## config.mk

```make
export PLATFORM = asap7
export DESIGN_NAME = store_size_rmw
export DESIGN_NICKNAME = d
export VERILOG_FILES = /design/src/rtl/store_size_rmw.sv
export SDC_FILE = /design/constraint.sdc
export NUM_CORES = 1
export LEC_CHECK = 0
export ABC_AREA = 1
export BUFFER_PORTS_ARGS = -buffer_cell BUFx2_ASAP7_75t_R
export CELL_PAD_IN_SITES_DETAIL_PLACEMENT = 1
export CELL_PAD_IN_SITES_GLOBAL_PLACEMENT = 2
export CORE_ASPECT_RATIO = 1.4
export CORE_MARGIN = 2.5
export CORE_UTILIZATION = 30
export CORNER = WC
export DETAILED_ROUTE_END_ITERATION = 7
export GPL_TIMING_DRIVEN = 0
export PLACE_DENSITY = 0.74
export SLEW_MARGIN = 0
export SYNTH_ARGS = -nofsm -noshare
export SYNTH_HDL_FRONTEND = slang
export SYNTH_SLANG_ARGS = --single-unit
```

## constraint.sdc

```tcl
# times in ps, capacitances in fF
create_clock -name clk -period 460 [get_ports clk]
set_input_delay 92 -clock clk [delete_from_list [all_inputs] [get_ports clk]]
set_output_delay 92 -clock clk [all_outputs]
set_load 10 [all_outputs]
```

## src/rtl/store_size_rmw.sv

```systemverilog
// store_size_rmw
// Store-path unit in front of data memory. SW writes the whole word directly;
// SH/SB read the current word, merge the low half-word/byte of B into it and
// write the merged word back. Completion is reported with a one-cycle done
// pulse; a reserved size code completes immediately with err and no write.
//
// Ports
//   clk                 system clock, rising edge
//   reset               asynchronous, active-high reset
//   start               request strobe, sampled only in IDLE
//   store_size_control  00=SW, 01=SH, 10=SB, 11=reserved
//   addr                store address, passed to memory unchanged
//   b_input             store data (register B)
//   mem_data_in         memory read data
//   mem_addr            memory address (registered)
//   mem_wr              memory write enable (registered)
//   mem_data_out        memory write data (registered)
//   busy                high in every non-IDLE state
//   done                one-cycle completion pulse
//   err                 one-cycle pulse with done for a reserved size code
//
// state | meaning
// IDLE  | waiting for start; outputs hold, mem_wr=0
// READ  | waiting READ_LATENCY cycles for the read word (SH/SB)
// WRITE | mem_wr=1 for this single cycle
// DONE  | done (and err for reserved code) pulse
module store_size_rmw #(
  parameter int READ_LATENCY = 1
) (
  input  logic        clk,
  input  logic        reset,
  input  logic        start,
  input  logic [1:0]  store_size_control,
  input  logic [31:0] addr,
  input  logic [31:0] b_input,
  input  logic [31:0] mem_data_in,
  output logic [31:0] mem_addr,
  output logic        mem_wr,
  output logic [31:0] mem_data_out,
  output logic        busy,
  output logic        done,
  output logic        err
);

  typedef enum logic [1:0] {IDLE, READ, WRITE, DONE} state_t;

  localparam logic [1:0] SZ_WORD = 2'b00;
  localparam logic [1:0] SZ_HALF = 2'b01;
  localparam logic [1:0] SZ_BYTE = 2'b10;
  // Counter value seen in the last READ cycle (counter starts at 0).
  localparam logic [1:0] LAST = 2'(READ_LATENCY - 1);

  state_t      state, state_n;
  logic [1:0]  cnt, cnt_n;
  logic [1:0]  size_q, size_n;
  logic [31:0] b_q, b_n;
  logic [31:0] addr_n, data_n;
  logic        wr_n, done_n, err_n;

  always_ff @(posedge clk or posedge reset) begin
    if (reset) begin
      state        <= IDLE;
      cnt          <= 2'd0;
      size_q       <= 2'd0;
      b_q          <= 32'd0;
      mem_addr     <= 32'd0;
      mem_wr       <= 1'b0;
      mem_data_out <= 32'd0;
      done         <= 1'b0;
      err          <= 1'b0;
    end else begin
      state        <= state_n;
      cnt          <= cnt_n;
      size_q       <= size_n;
      b_q          <= b_n;
      mem_addr     <= addr_n;
      mem_wr       <= wr_n;
      mem_data_out <= data_n;
      done         <= done_n;
      err          <= err_n;
    end
  end

  // Output registers are loaded one edge ahead so that mem_wr/done/err are
  // high exactly during the WRITE/DONE cycles.
  always_comb begin
    state_n = state;
    cnt_n   = cnt;
    size_n  = size_q;
    b_n     = b_q;
    addr_n  = mem_addr;
    data_n  = mem_data_out;
    wr_n    = 1'b0;
    done_n  = 1'b0;
    err_n   = 1'b0;
    case (state)
      IDLE: begin
        if (start) begin
          size_n = store_size_control;
          b_n    = b_input;
          addr_n = addr;
          cnt_n  = 2'd0;
          case (store_size_control)
            SZ_WORD: begin
              wr_n    = 1'b1;
              data_n  = b_input;
              state_n = WRITE;
            end
            SZ_HALF, SZ_BYTE: state_n = READ;
            default: begin
              done_n  = 1'b1;
              err_n   = 1'b1;
              state_n = DONE;
            end
          endcase
        end
      end
      READ: begin
        if (cnt == LAST) begin
          wr_n    = 1'b1;
          data_n  = (size_q == SZ_HALF) ? {mem_data_in[31:16], b_q[15:0]}
                                        : {mem_data_in[31:8],  b_q[7:0]};
          state_n = WRITE;
        end else begin
          cnt_n = cnt + 2'd1;
        end
      end
      WRITE: begin
        done_n  = 1'b1;
        state_n = DONE;
      end
      DONE: state_n = IDLE;
      default: state_n = IDLE;
    endcase
  end

  assign busy = (state != IDLE);

endmodule

```

Word-level counts from Yosys, hierarchy flattened

Cells that the tools add are included.

$add $sub $neg: 1
Multipliers: 0
Divide/modulo/power cells: 0
$lt $le $gt $ge: 0
Equality and inequality tests: 10
Shift operators: 0
Multiplexer cells: 20
Bitwise operators: 0
Reductions and logical operators: 11

Operators with widths:

| kind                  | number |
|---|---|
| $mux W32              | 3 |
| $pmux W32 S2          | 1 |
| $mux W16              | 1 |
| $mux W2               | 4 |
| $pmux W2 S2           | 2 |
| $pmux W2 S4           | 1 |
| $eq A2 B1 Y1 const B  | 3 |
| $eq A2 B2 Y1 const B  | 3 |
| $logic_not A2 Y1      | 3 |
| $mux W1               | 6 |
| $ne A2 B2 Y1 const B  | 3 |
| $pmux W1 S2           | 2 |
| $reduce_and A2 Y1     | 2 |
| $reduce_and A4 Y1     | 1 |
| $reduce_bool A2 Y1    | 2 |
| $reduce_and A3 Y1     | 1 |
| $reduce_or A3 Y1      | 1 |
| $add A2 B1 Y2 const B | 1 |
| $ne A2 B1 Y1 const B  | 1 |
| $reduce_or A2 Y1      | 1 |

Flip-flop bits (word level): 89
Bits in latches: 0
Memory bits (writable): 0
Memory bits (read-only): 0
Bits of input ports: 101
Output and inout bits: 68
Logic and storage cells: 51
Memories kept: 0

Longest topological paths before layout

Gate-level depths: netlist of run 1.

Word-level depth: 5
Mapped depth: 8
Mapped depth without buffers: 6

Worst setup path before layout of run 1

OpenSTA, ideal clock, no wires.

Path kind: reg2reg
Start point: register state[1]
End point: register mem_data_out[0]
Setup time: 37.5 ps
Data arrival time: 370.1 ps
Data required time: 422.5 ps
Slack: 52.4 ps
Stages on the path, launching flop included: 7
Path buffers: 1
Period minus slack after synthesis: 407.6 ps
Cells stage by stage: DFFASRHQNx1 -> NAND2x2 -> NOR2x2 -> AOI21x1 -> NAND2x2 -> BUFx4f -> OAI21x1

Longest elaborated chain between the ends: 3
Elaborated cells between the ends (all ways): 8
Classes of those cells: eq/ne: 4; mux: 1; reduce/logical: 3

RTL lines:

| what                                                  | RTL line | source |
|---|---|---|
| start, declared                                       | 53       | `state_t state, state_n;` |
| start signal, assigned                                | 72       | `state <= state_n;` |
| $eq A2 B1 Y1 or $logic_not A2 Y1 (tied branches)      | 96       | `case (state)` |
| $ne A2 B2 Y1 (no source line) (tied with other cells) | -        |  |
| $reduce_and A4 Y1 (no source line)                    | -        |  |
| end signal, assigned                                  | 78       | `mem_data_out <= data_n;` |
| end, declared                                         | 39       | `output logic [31:0] mem_data_out,` |

Parallel ways exist; a longest one is shown, timed or not.
A chain may end at the register's enable or synchronous reset.

Worst setup path in the final report of run 1

Start point: register state[1]
End point: output port busy

Longest elaborated chain between the ends: 1

RTL lines:

| what               | RTL line | source |
|---|---|---|
| $reduce_bool A2 Y1 | 137      | `assign busy = (state != IDLE);` |
| end, declared      | 40       | `output logic busy,` |

No other way between the ends.

==> metrics, run 1 <==
Max IR drop VDD 2100 uV; Worst-Margin Slew 147 ps; RSZ-0062 raised after global routing no; die outline width 17.7 um; Switch Pwr 0.000643 W; crit-path max FO 4; Post-CTS Setup Inserts 0; die height 22.8 um; Slew Viols, Final 0; Worst Path Buf+Inv 1; CP Depth 2; first-pass GRT wire length 2960 um; RR Startpoint state[1]; part of the power in registers 28.6%; area of the die 403 um^2; clock latency on the worst-skew pair 96 ps; vias in the first global route 5271; Synth cell types 20; post-synthesis adder-cell area fraction 0%; post-route setup slack 19.7 ps; most frequent cells in the layout 181 x BUFx2, 89 x INVx1, 89 x DFFASRHQNx1, 89 x TIEHIx1, 82 x OAI21x1; Mapped Area 67.6 um^2; synthesized flop and latch total 89; root buf cell BUFx4; P_int 0.000581 W; nets 845; Diodes inserted 0; Vias/cell 5.76; DR vias 5060; maximum clock insertion buffer count 2; Seq/Total Area, Yosys 49.9%; Clock transition at path regs 38 ps; Worst Path Arrival 348 ps; Gates resized, CTS repair 0; gp weighted congestion 0.534; I/O Buffers 160; final WL 1950 um; CTS Buf Count 9; gr ovfl total 0; Critical-path top delay cell DFFASRHQNx1; minimum clock period 440 ps; row count 65; hold buffer count at cts 0; Syn Area/Cell 0.140 um^2; setup slack after placement 25.5 ps; Comb pwr share 63.4%; synth warn 1; CP endpoint kind output pin; switching part of the total 52.5%; Core ar. 222 um^2; GRT Util Overall 5.92%; Area growth syn-to-layout 31.7%; worst setup path class reg2out; DR iter-0 viols 101; pin count of the biggest net entering global routing 36; largest family of logic cells by synthesized area compound AO/OA/AOI/OAI gates; DR pass1 iterations 4; Critical Path, Cell by Cell NAND2x2 -> BUFx2; Util after Layout 40.2%; Hold Path Class in2async; post-synthesis xor/xnor area fraction 0%; clock skew 6.07 ps; Worst path max stage delay 129 ps; Pleak 780 nW; Clk pwr share 8.0%; final period utilization 95.7%; detailed-route DRC error count 0; Starting Density 30.5%; f_max 2.27 GHz; startpoint class of the critical path flip-flop; post-synthesis compound-gate area fraction 27.4%; Reg2Reg Depth 7; # H-tree levels 3; Critical path origin state[1]; commonest non-fill, non-tap cell in the layout BUFx2; clock tree from TritonCTS done; Final Hold Viols 0; Req. time, crit path 368 ps; Setup TNS 0 ps; outcome finished, final reports clean; hpwl dp 1600 um; Top delay family on crit path flip-flops; Synth Instances 483; max-cap violations 0; routed wire length per instance 2.22 um; Routed Antenna Nets 0; Setup Viol. Count Final 0; Pwr per Cell Area 13800 nW/um^2; I/O Pins 169; WHS 19.6 ps; fraction of layout instances using a drive strength above 1 30.3%; Rel. slew slack 54.0%; simple-gate share of the synthesized area 12.7%; count of clock tree sinks 89
==> cells in the mapped netlist <==
cell	n	share of area [%]
AND2x2	11	1.4
AND3x1	1	0.13
AO21x1	77	10
AOI21x1	18	3.1
BUFx2	16	1.7
BUFx3	7	0.91
BUFx4f	5	0.86
BUFx6f	2	0.43
DFFASRHQNx1	89	50
INVx1	90	5.8
INVx2	2	0.17
NAND2x1	4	0.52
NAND2x2	4	0.86
NAND3x1	1	0.24
NOR2x1	61	7.9
NOR2x2	2	0.43
OAI21x1	82	14
OAI22x1	1	0.22
OR3x1	9	1.2
TIEHIx1	1	0.065
==> through the flow <==
step	power, W	cell area [um^2]	std cells
finish	0.00123	89.0	878
global route	0.00128	89.0	878
CTS	0.00124	89.0	878
detailed placement	0.00115	87.6	863
global placement	0.00114	86.9	861
floorplan	0.000993	71.5	571
==> flip-flops by register name (all words and copies together) (netlist names) <==
| signal | count |
|---|---|
| b_q | 16 |
| cnt | 2 |
| done | 1 |
| err | 1 |
| mem_addr | 32 |
| mem_data_out | 32 |
| mem_wr | 1 |
| size_q | 2 |
| state | 2 |
==> area by class of cell <==
type	instances	area, um^2
Clock buffer	15	1.46
Sequential cell	89	33.7
Multi-Input combinational cell	271	27.1
Buffer	30	2.65
Fill cell	1447	133
Inverter	92	4.10
Tie cell	89	3.89
Timing Repair Buffer	162	12.3
Tap cell	130	3.79
==> power groups by stage <==
stage	combinational, W	clock (W)	sequential (W)
global route	0.000817	0.000107	0.000356
global placement	0.000781	0	0.000355
CTS	0.000790	0.000102	0.000352
finish	0.000777	0.0000982	0.000351
detailed placement	0.000788	0	0.000357
floorplan	0.000642	0	0.000351
==> worst paths after layout <==
path,to,slack (ps)
hold / removal,mem_data_out[29],20
hold reg to reg,mem_data_out[24],93
setup reg to reg,mem_data_out[8],26
setup / recovery,busy,20
min in group clk,mem_addr[26],21
max in group asynchronous,b_q[8],320
==> metal layers <==
layer | share of wire [%] | track usage, % | vias to the layer above | wire length, um
M3 | 46 | 11.8 | 266 | 899
M5 | 8.0 | 3.02 | 2 | 156
M1 | - | - | 1951 | -
M6 | 0 | 0 | 2 | 0
M7 | 0 | 0 | - | 0
M2 | 33 | 10.2 | 2736 | 651
M4 | 12 | 4.11 | 103 | 237
==> cells by family after synthesis <==
kind of cell / Yosys count
AOI/OAI and AO/OA: 178
buffers and inverters: 122
DFF: 89
other: 1
and+or+nand+nor: 93
Note: power is estimated with default switching activity, not from simulation.
==> inputs of run 2 (changes only) <==
Settings changed: ABC_AREA 1 to unset.
==> run 2 against run 1 <==
  * Non-clock buffer count rose by 6
  * Synthesized cell count fell by 1.2%
  * Total power rose by 6.9%
  * Worst hold slack got worse by 6.7 ps
  * Via count rose by 2.8%
  * Critical path depth rose by 1
  * Setup slack improved by 17 ps
  * Clock skew rose by 0.23 ps
  * Clock power rose by 24%
  * Routed wire length rose by 4.2%
  * Critical endpoint unchanged
==> metrics, run 2 <==
post-route setup slack 36.3 ps (+16.5 ps); hold buffer count at cts 0 (unchanged); CP endpoint busy; final period utilization 92.1% (-3.6 points); Routed Antenna Nets 0 (unchanged); Area growth syn-to-layout 32.5%; Req. time, crit path 368 ps (about the same); Clock transition at path regs 39 ps (about the same); synth warn 1 (unchanged); Worst Path Arrival 332 ps (-17 ps); count of clock tree sinks 89 (unchanged); filler cell count 1418 (-2.0%); Syn Area/Cell 0.141 um^2 (+1.1%); Synth cell types 24 (+20%); gr ovfl total 0 (unchanged); Pleak 819 nW (+5.0%); Setup Viol. Count Final 0 (unchanged); Rel. slew slack 66.0% (+12 points); root buf cell BUFx4; DR pass1 iterations 4 (unchanged); P_int 0.000675 W (+16%); f_max 2.36 GHz (+3.9%); Critical path origin state[1]; simple-gate share of the synthesized area 15.2% (+2.5 points); Hold Path Class in2async; Starting Density 31.0% (+0.55 points); startpoint class of the critical path flip-flop; clock skew 6.30 ps (+0.231 ps); GR Layer Usage M4 3.36% (-0.76 points); # H-tree levels 3 (unchanged); fraction of layout instances using a drive strength above 1 42.7% (+12 points); gp weighted congestion 0.542 (+1.4%); DR iter-0 viols 54 (-47%); Synth Instances 477 (-1.2%); Critical-path top delay cell DFFASRHQNx1; Vias/cell 5.97 (+3.6%); detailed-route DRC error count 0 (unchanged); vias in the first global route 5319 (+0.91%); commonest non-fill, non-tap cell in the layout BUFx2; register area 33.7 um^2 (unchanged); Setup TNS 0 ps (unchanged); WHS 12.9 ps (-6.75 ps); Worst-Margin Slew 109 ps (-38.5 ps); area of the die 402 um^2 (-0.15%); Max IR drop VDD 2400 uV (+14%); Pwr per Cell Area 14700 nW/um^2 (+6.5%); Post-CTS Setup Inserts 0 (unchanged); post-synthesis compound-gate area fraction 23.8% (-3.7 points); Seq/Total Area, Yosys 50.0% (+0.097 points); most frequent cells in the layout 180 x BUFx2, 89 x DFFASRHQNx1, 89 x TIEHIx1; Final Hold Viols 0 (unchanged); Multi-input gate area 26.3 um^2 (-3.0%); Comb pwr share 62.4% (-1.0 points); crit-path max FO 6 (+2); Diodes inserted 0 (unchanged); setup slack after placement 42.0 ps (+16.5 ps); Worst path max stage delay 92 ps (-37 ps); nets 839 (-0.71%); Switch Pwr 0.000635 W (-1.4%); pin count of the biggest net entering global routing 37 (+2.8%); Top delay family on crit path buffers and inverters; synthesized flop and latch total 89 (unchanged); switching part of the total 48.4% (-4.1 points); clock latency on the worst-skew pair 97 ps (about the same); Critical Path, Cell by Cell BUFx3 -> NAND2x1 -> BUFx2; routed wire length per instance 2.33 um (+5.1%); WL M4 209 um (-12%); CP Depth 3 (+1); minimum clock period 424 ps (-16.5 ps); worst setup path class reg2out; Synth top area share 50.0% (+0.097 points); post-synth top area cell DFFASRHQNx1; Reg2Reg Depth 6 (-1); outcome finished, final reports clean; first-pass GRT wire length 3020 um (+2.0%); Worst Path Buf+Inv 2 (+1); Slew Viols, Final 0 (unchanged); worst flop-to-flop path endpoint state[0]; die height 22.7 um (about the same); I/O Pins 169 (unchanged); part of the power in registers 28.3% (-0.3 points); post-synthesis xor/xnor area fraction 0% (unchanged); RSZ-0062 raised after global routing no; CP endpoint kind output pin; maximum clock insertion buffer count 2 (unchanged); r2r setup slk 47 ps (+21 ps); row count 64 (-1.5%); CTS Buf Count 9 (unchanged); grt M3 use 11.4% (-0.38 points); GR peak layer M3; max-cap violations 0 (unchanged); GRT Util Overall 6.07% (+0.15 points); die outline width 17.7 um (about the same); I/O Buffers 160 (unchanged); largest family of logic cells by synthesized area compound AO/OA/AOI/OAI gates; final WL 2030 um (+4.2%); M2 WL 709 um (+8.9%); WL M3 904 um (+0.56%); Clk pwr share 9.3% (+1.3 points); post-synthesis adder-cell area fraction 0% (unchanged); hpwl dp 1630 um (+2.1%); clock tree from TritonCTS done; Mapped Area 67.5 um^2 (-0.19%); ranking of synthesized cells by area DFFASRHQNx1 50%, OA21x2 13%, NAND2x1 7.0%; largest registers mem_addr x32, mem_data_out x32, b_q x16; Synth top cells by count 89 x DFFASRHQNx1, 89 x INVx1, 84 x OA21x2; DR vias 5200 (+2.8%); Gates resized, CTS repair 0 (unchanged); top_reg_cell synth DFFASRHQNx1; M2 GRT Util 11.3% (+1.1 points); Core ar. 217 um^2 (-2.0%); FFs w/ async S/R, synth 100% (unchanged); RR Startpoint state[0]
[run 2: final cells by class]
type | count | share of cell area [%]
inverter | 90 | 4.47
multi-input combinational | 261 | 29.4
timing repair buffer | 162 | 13.8
tap | 128 | 4.17
sequential | 89 | 37.7
clock buffer | 16 | 2.27
tie | 89 | 4.35
buffer | 36 | 3.85
[run 2: routing by layer]
layer	share of wire, %	vias to the layer above
M1	-	1968
M2	35	2830
M3	45	283
M4	10	119
M5	10	0
M6	0	0
M7	0	-
[run 2: how the worst min path moves through the flow]
stage | endpoint | slack [ps] | start | cells after the start
floorplan | mem_data_out[10] | 80 | mem_data_out[10] | 1
global placement | mem_data_out[9] | 83 | mem_data_out[9] | 1
detailed placement | mem_data_out[11] | 84 | mem_data_out[11] | 1
CTS | mem_addr[30] | 10 | reset | 2
global route | mem_addr[30] | 7 | reset | 2
finish | mem_addr[30] | 13 | reset | 2
[run 2: power groups by stage]
stage          registers, W  clock network, W  logic [W]
2_1_floorplan      0.000370                 0   0.000674
3_3_place_gp       0.000375                 0   0.000820
3_5_place_dp       0.000377                 0   0.000829
4_1_cts            0.000371          0.000125   0.000831
5_1_grt            0.000377          0.000130   0.000857
6_report           0.000370          0.000122   0.000818
[run 2: metrics by stage]
| step | cells | total power, W | utilization [%] | cell area [um^2] |
|---|---|---|---|---|
| after floorplan | 565 | 0.00104 | - | 71.3 |
| after global placement | 853 | 0.00120 | 39.9 | 86.7 |
| after detailed placement | 855 | 0.00121 | 40.2 | 87.4 |
| after CTS | 871 | 0.00133 | 41.1 | 89.4 |
| after global routing | 871 | 0.00136 | 41.1 | 89.4 |
| final | 871 | 0.00131 | 41.1 | 89.4 |
[run 2: logic make-up (layout without fill, tap and decap cells)]
family	count (synthesis)	in the layout
AO/OA/AOI/OAI	146	146
buffers and inverters	126	304
flip-flops	89	89
other	1	89
AND/OR/NAND/NOR	115	115
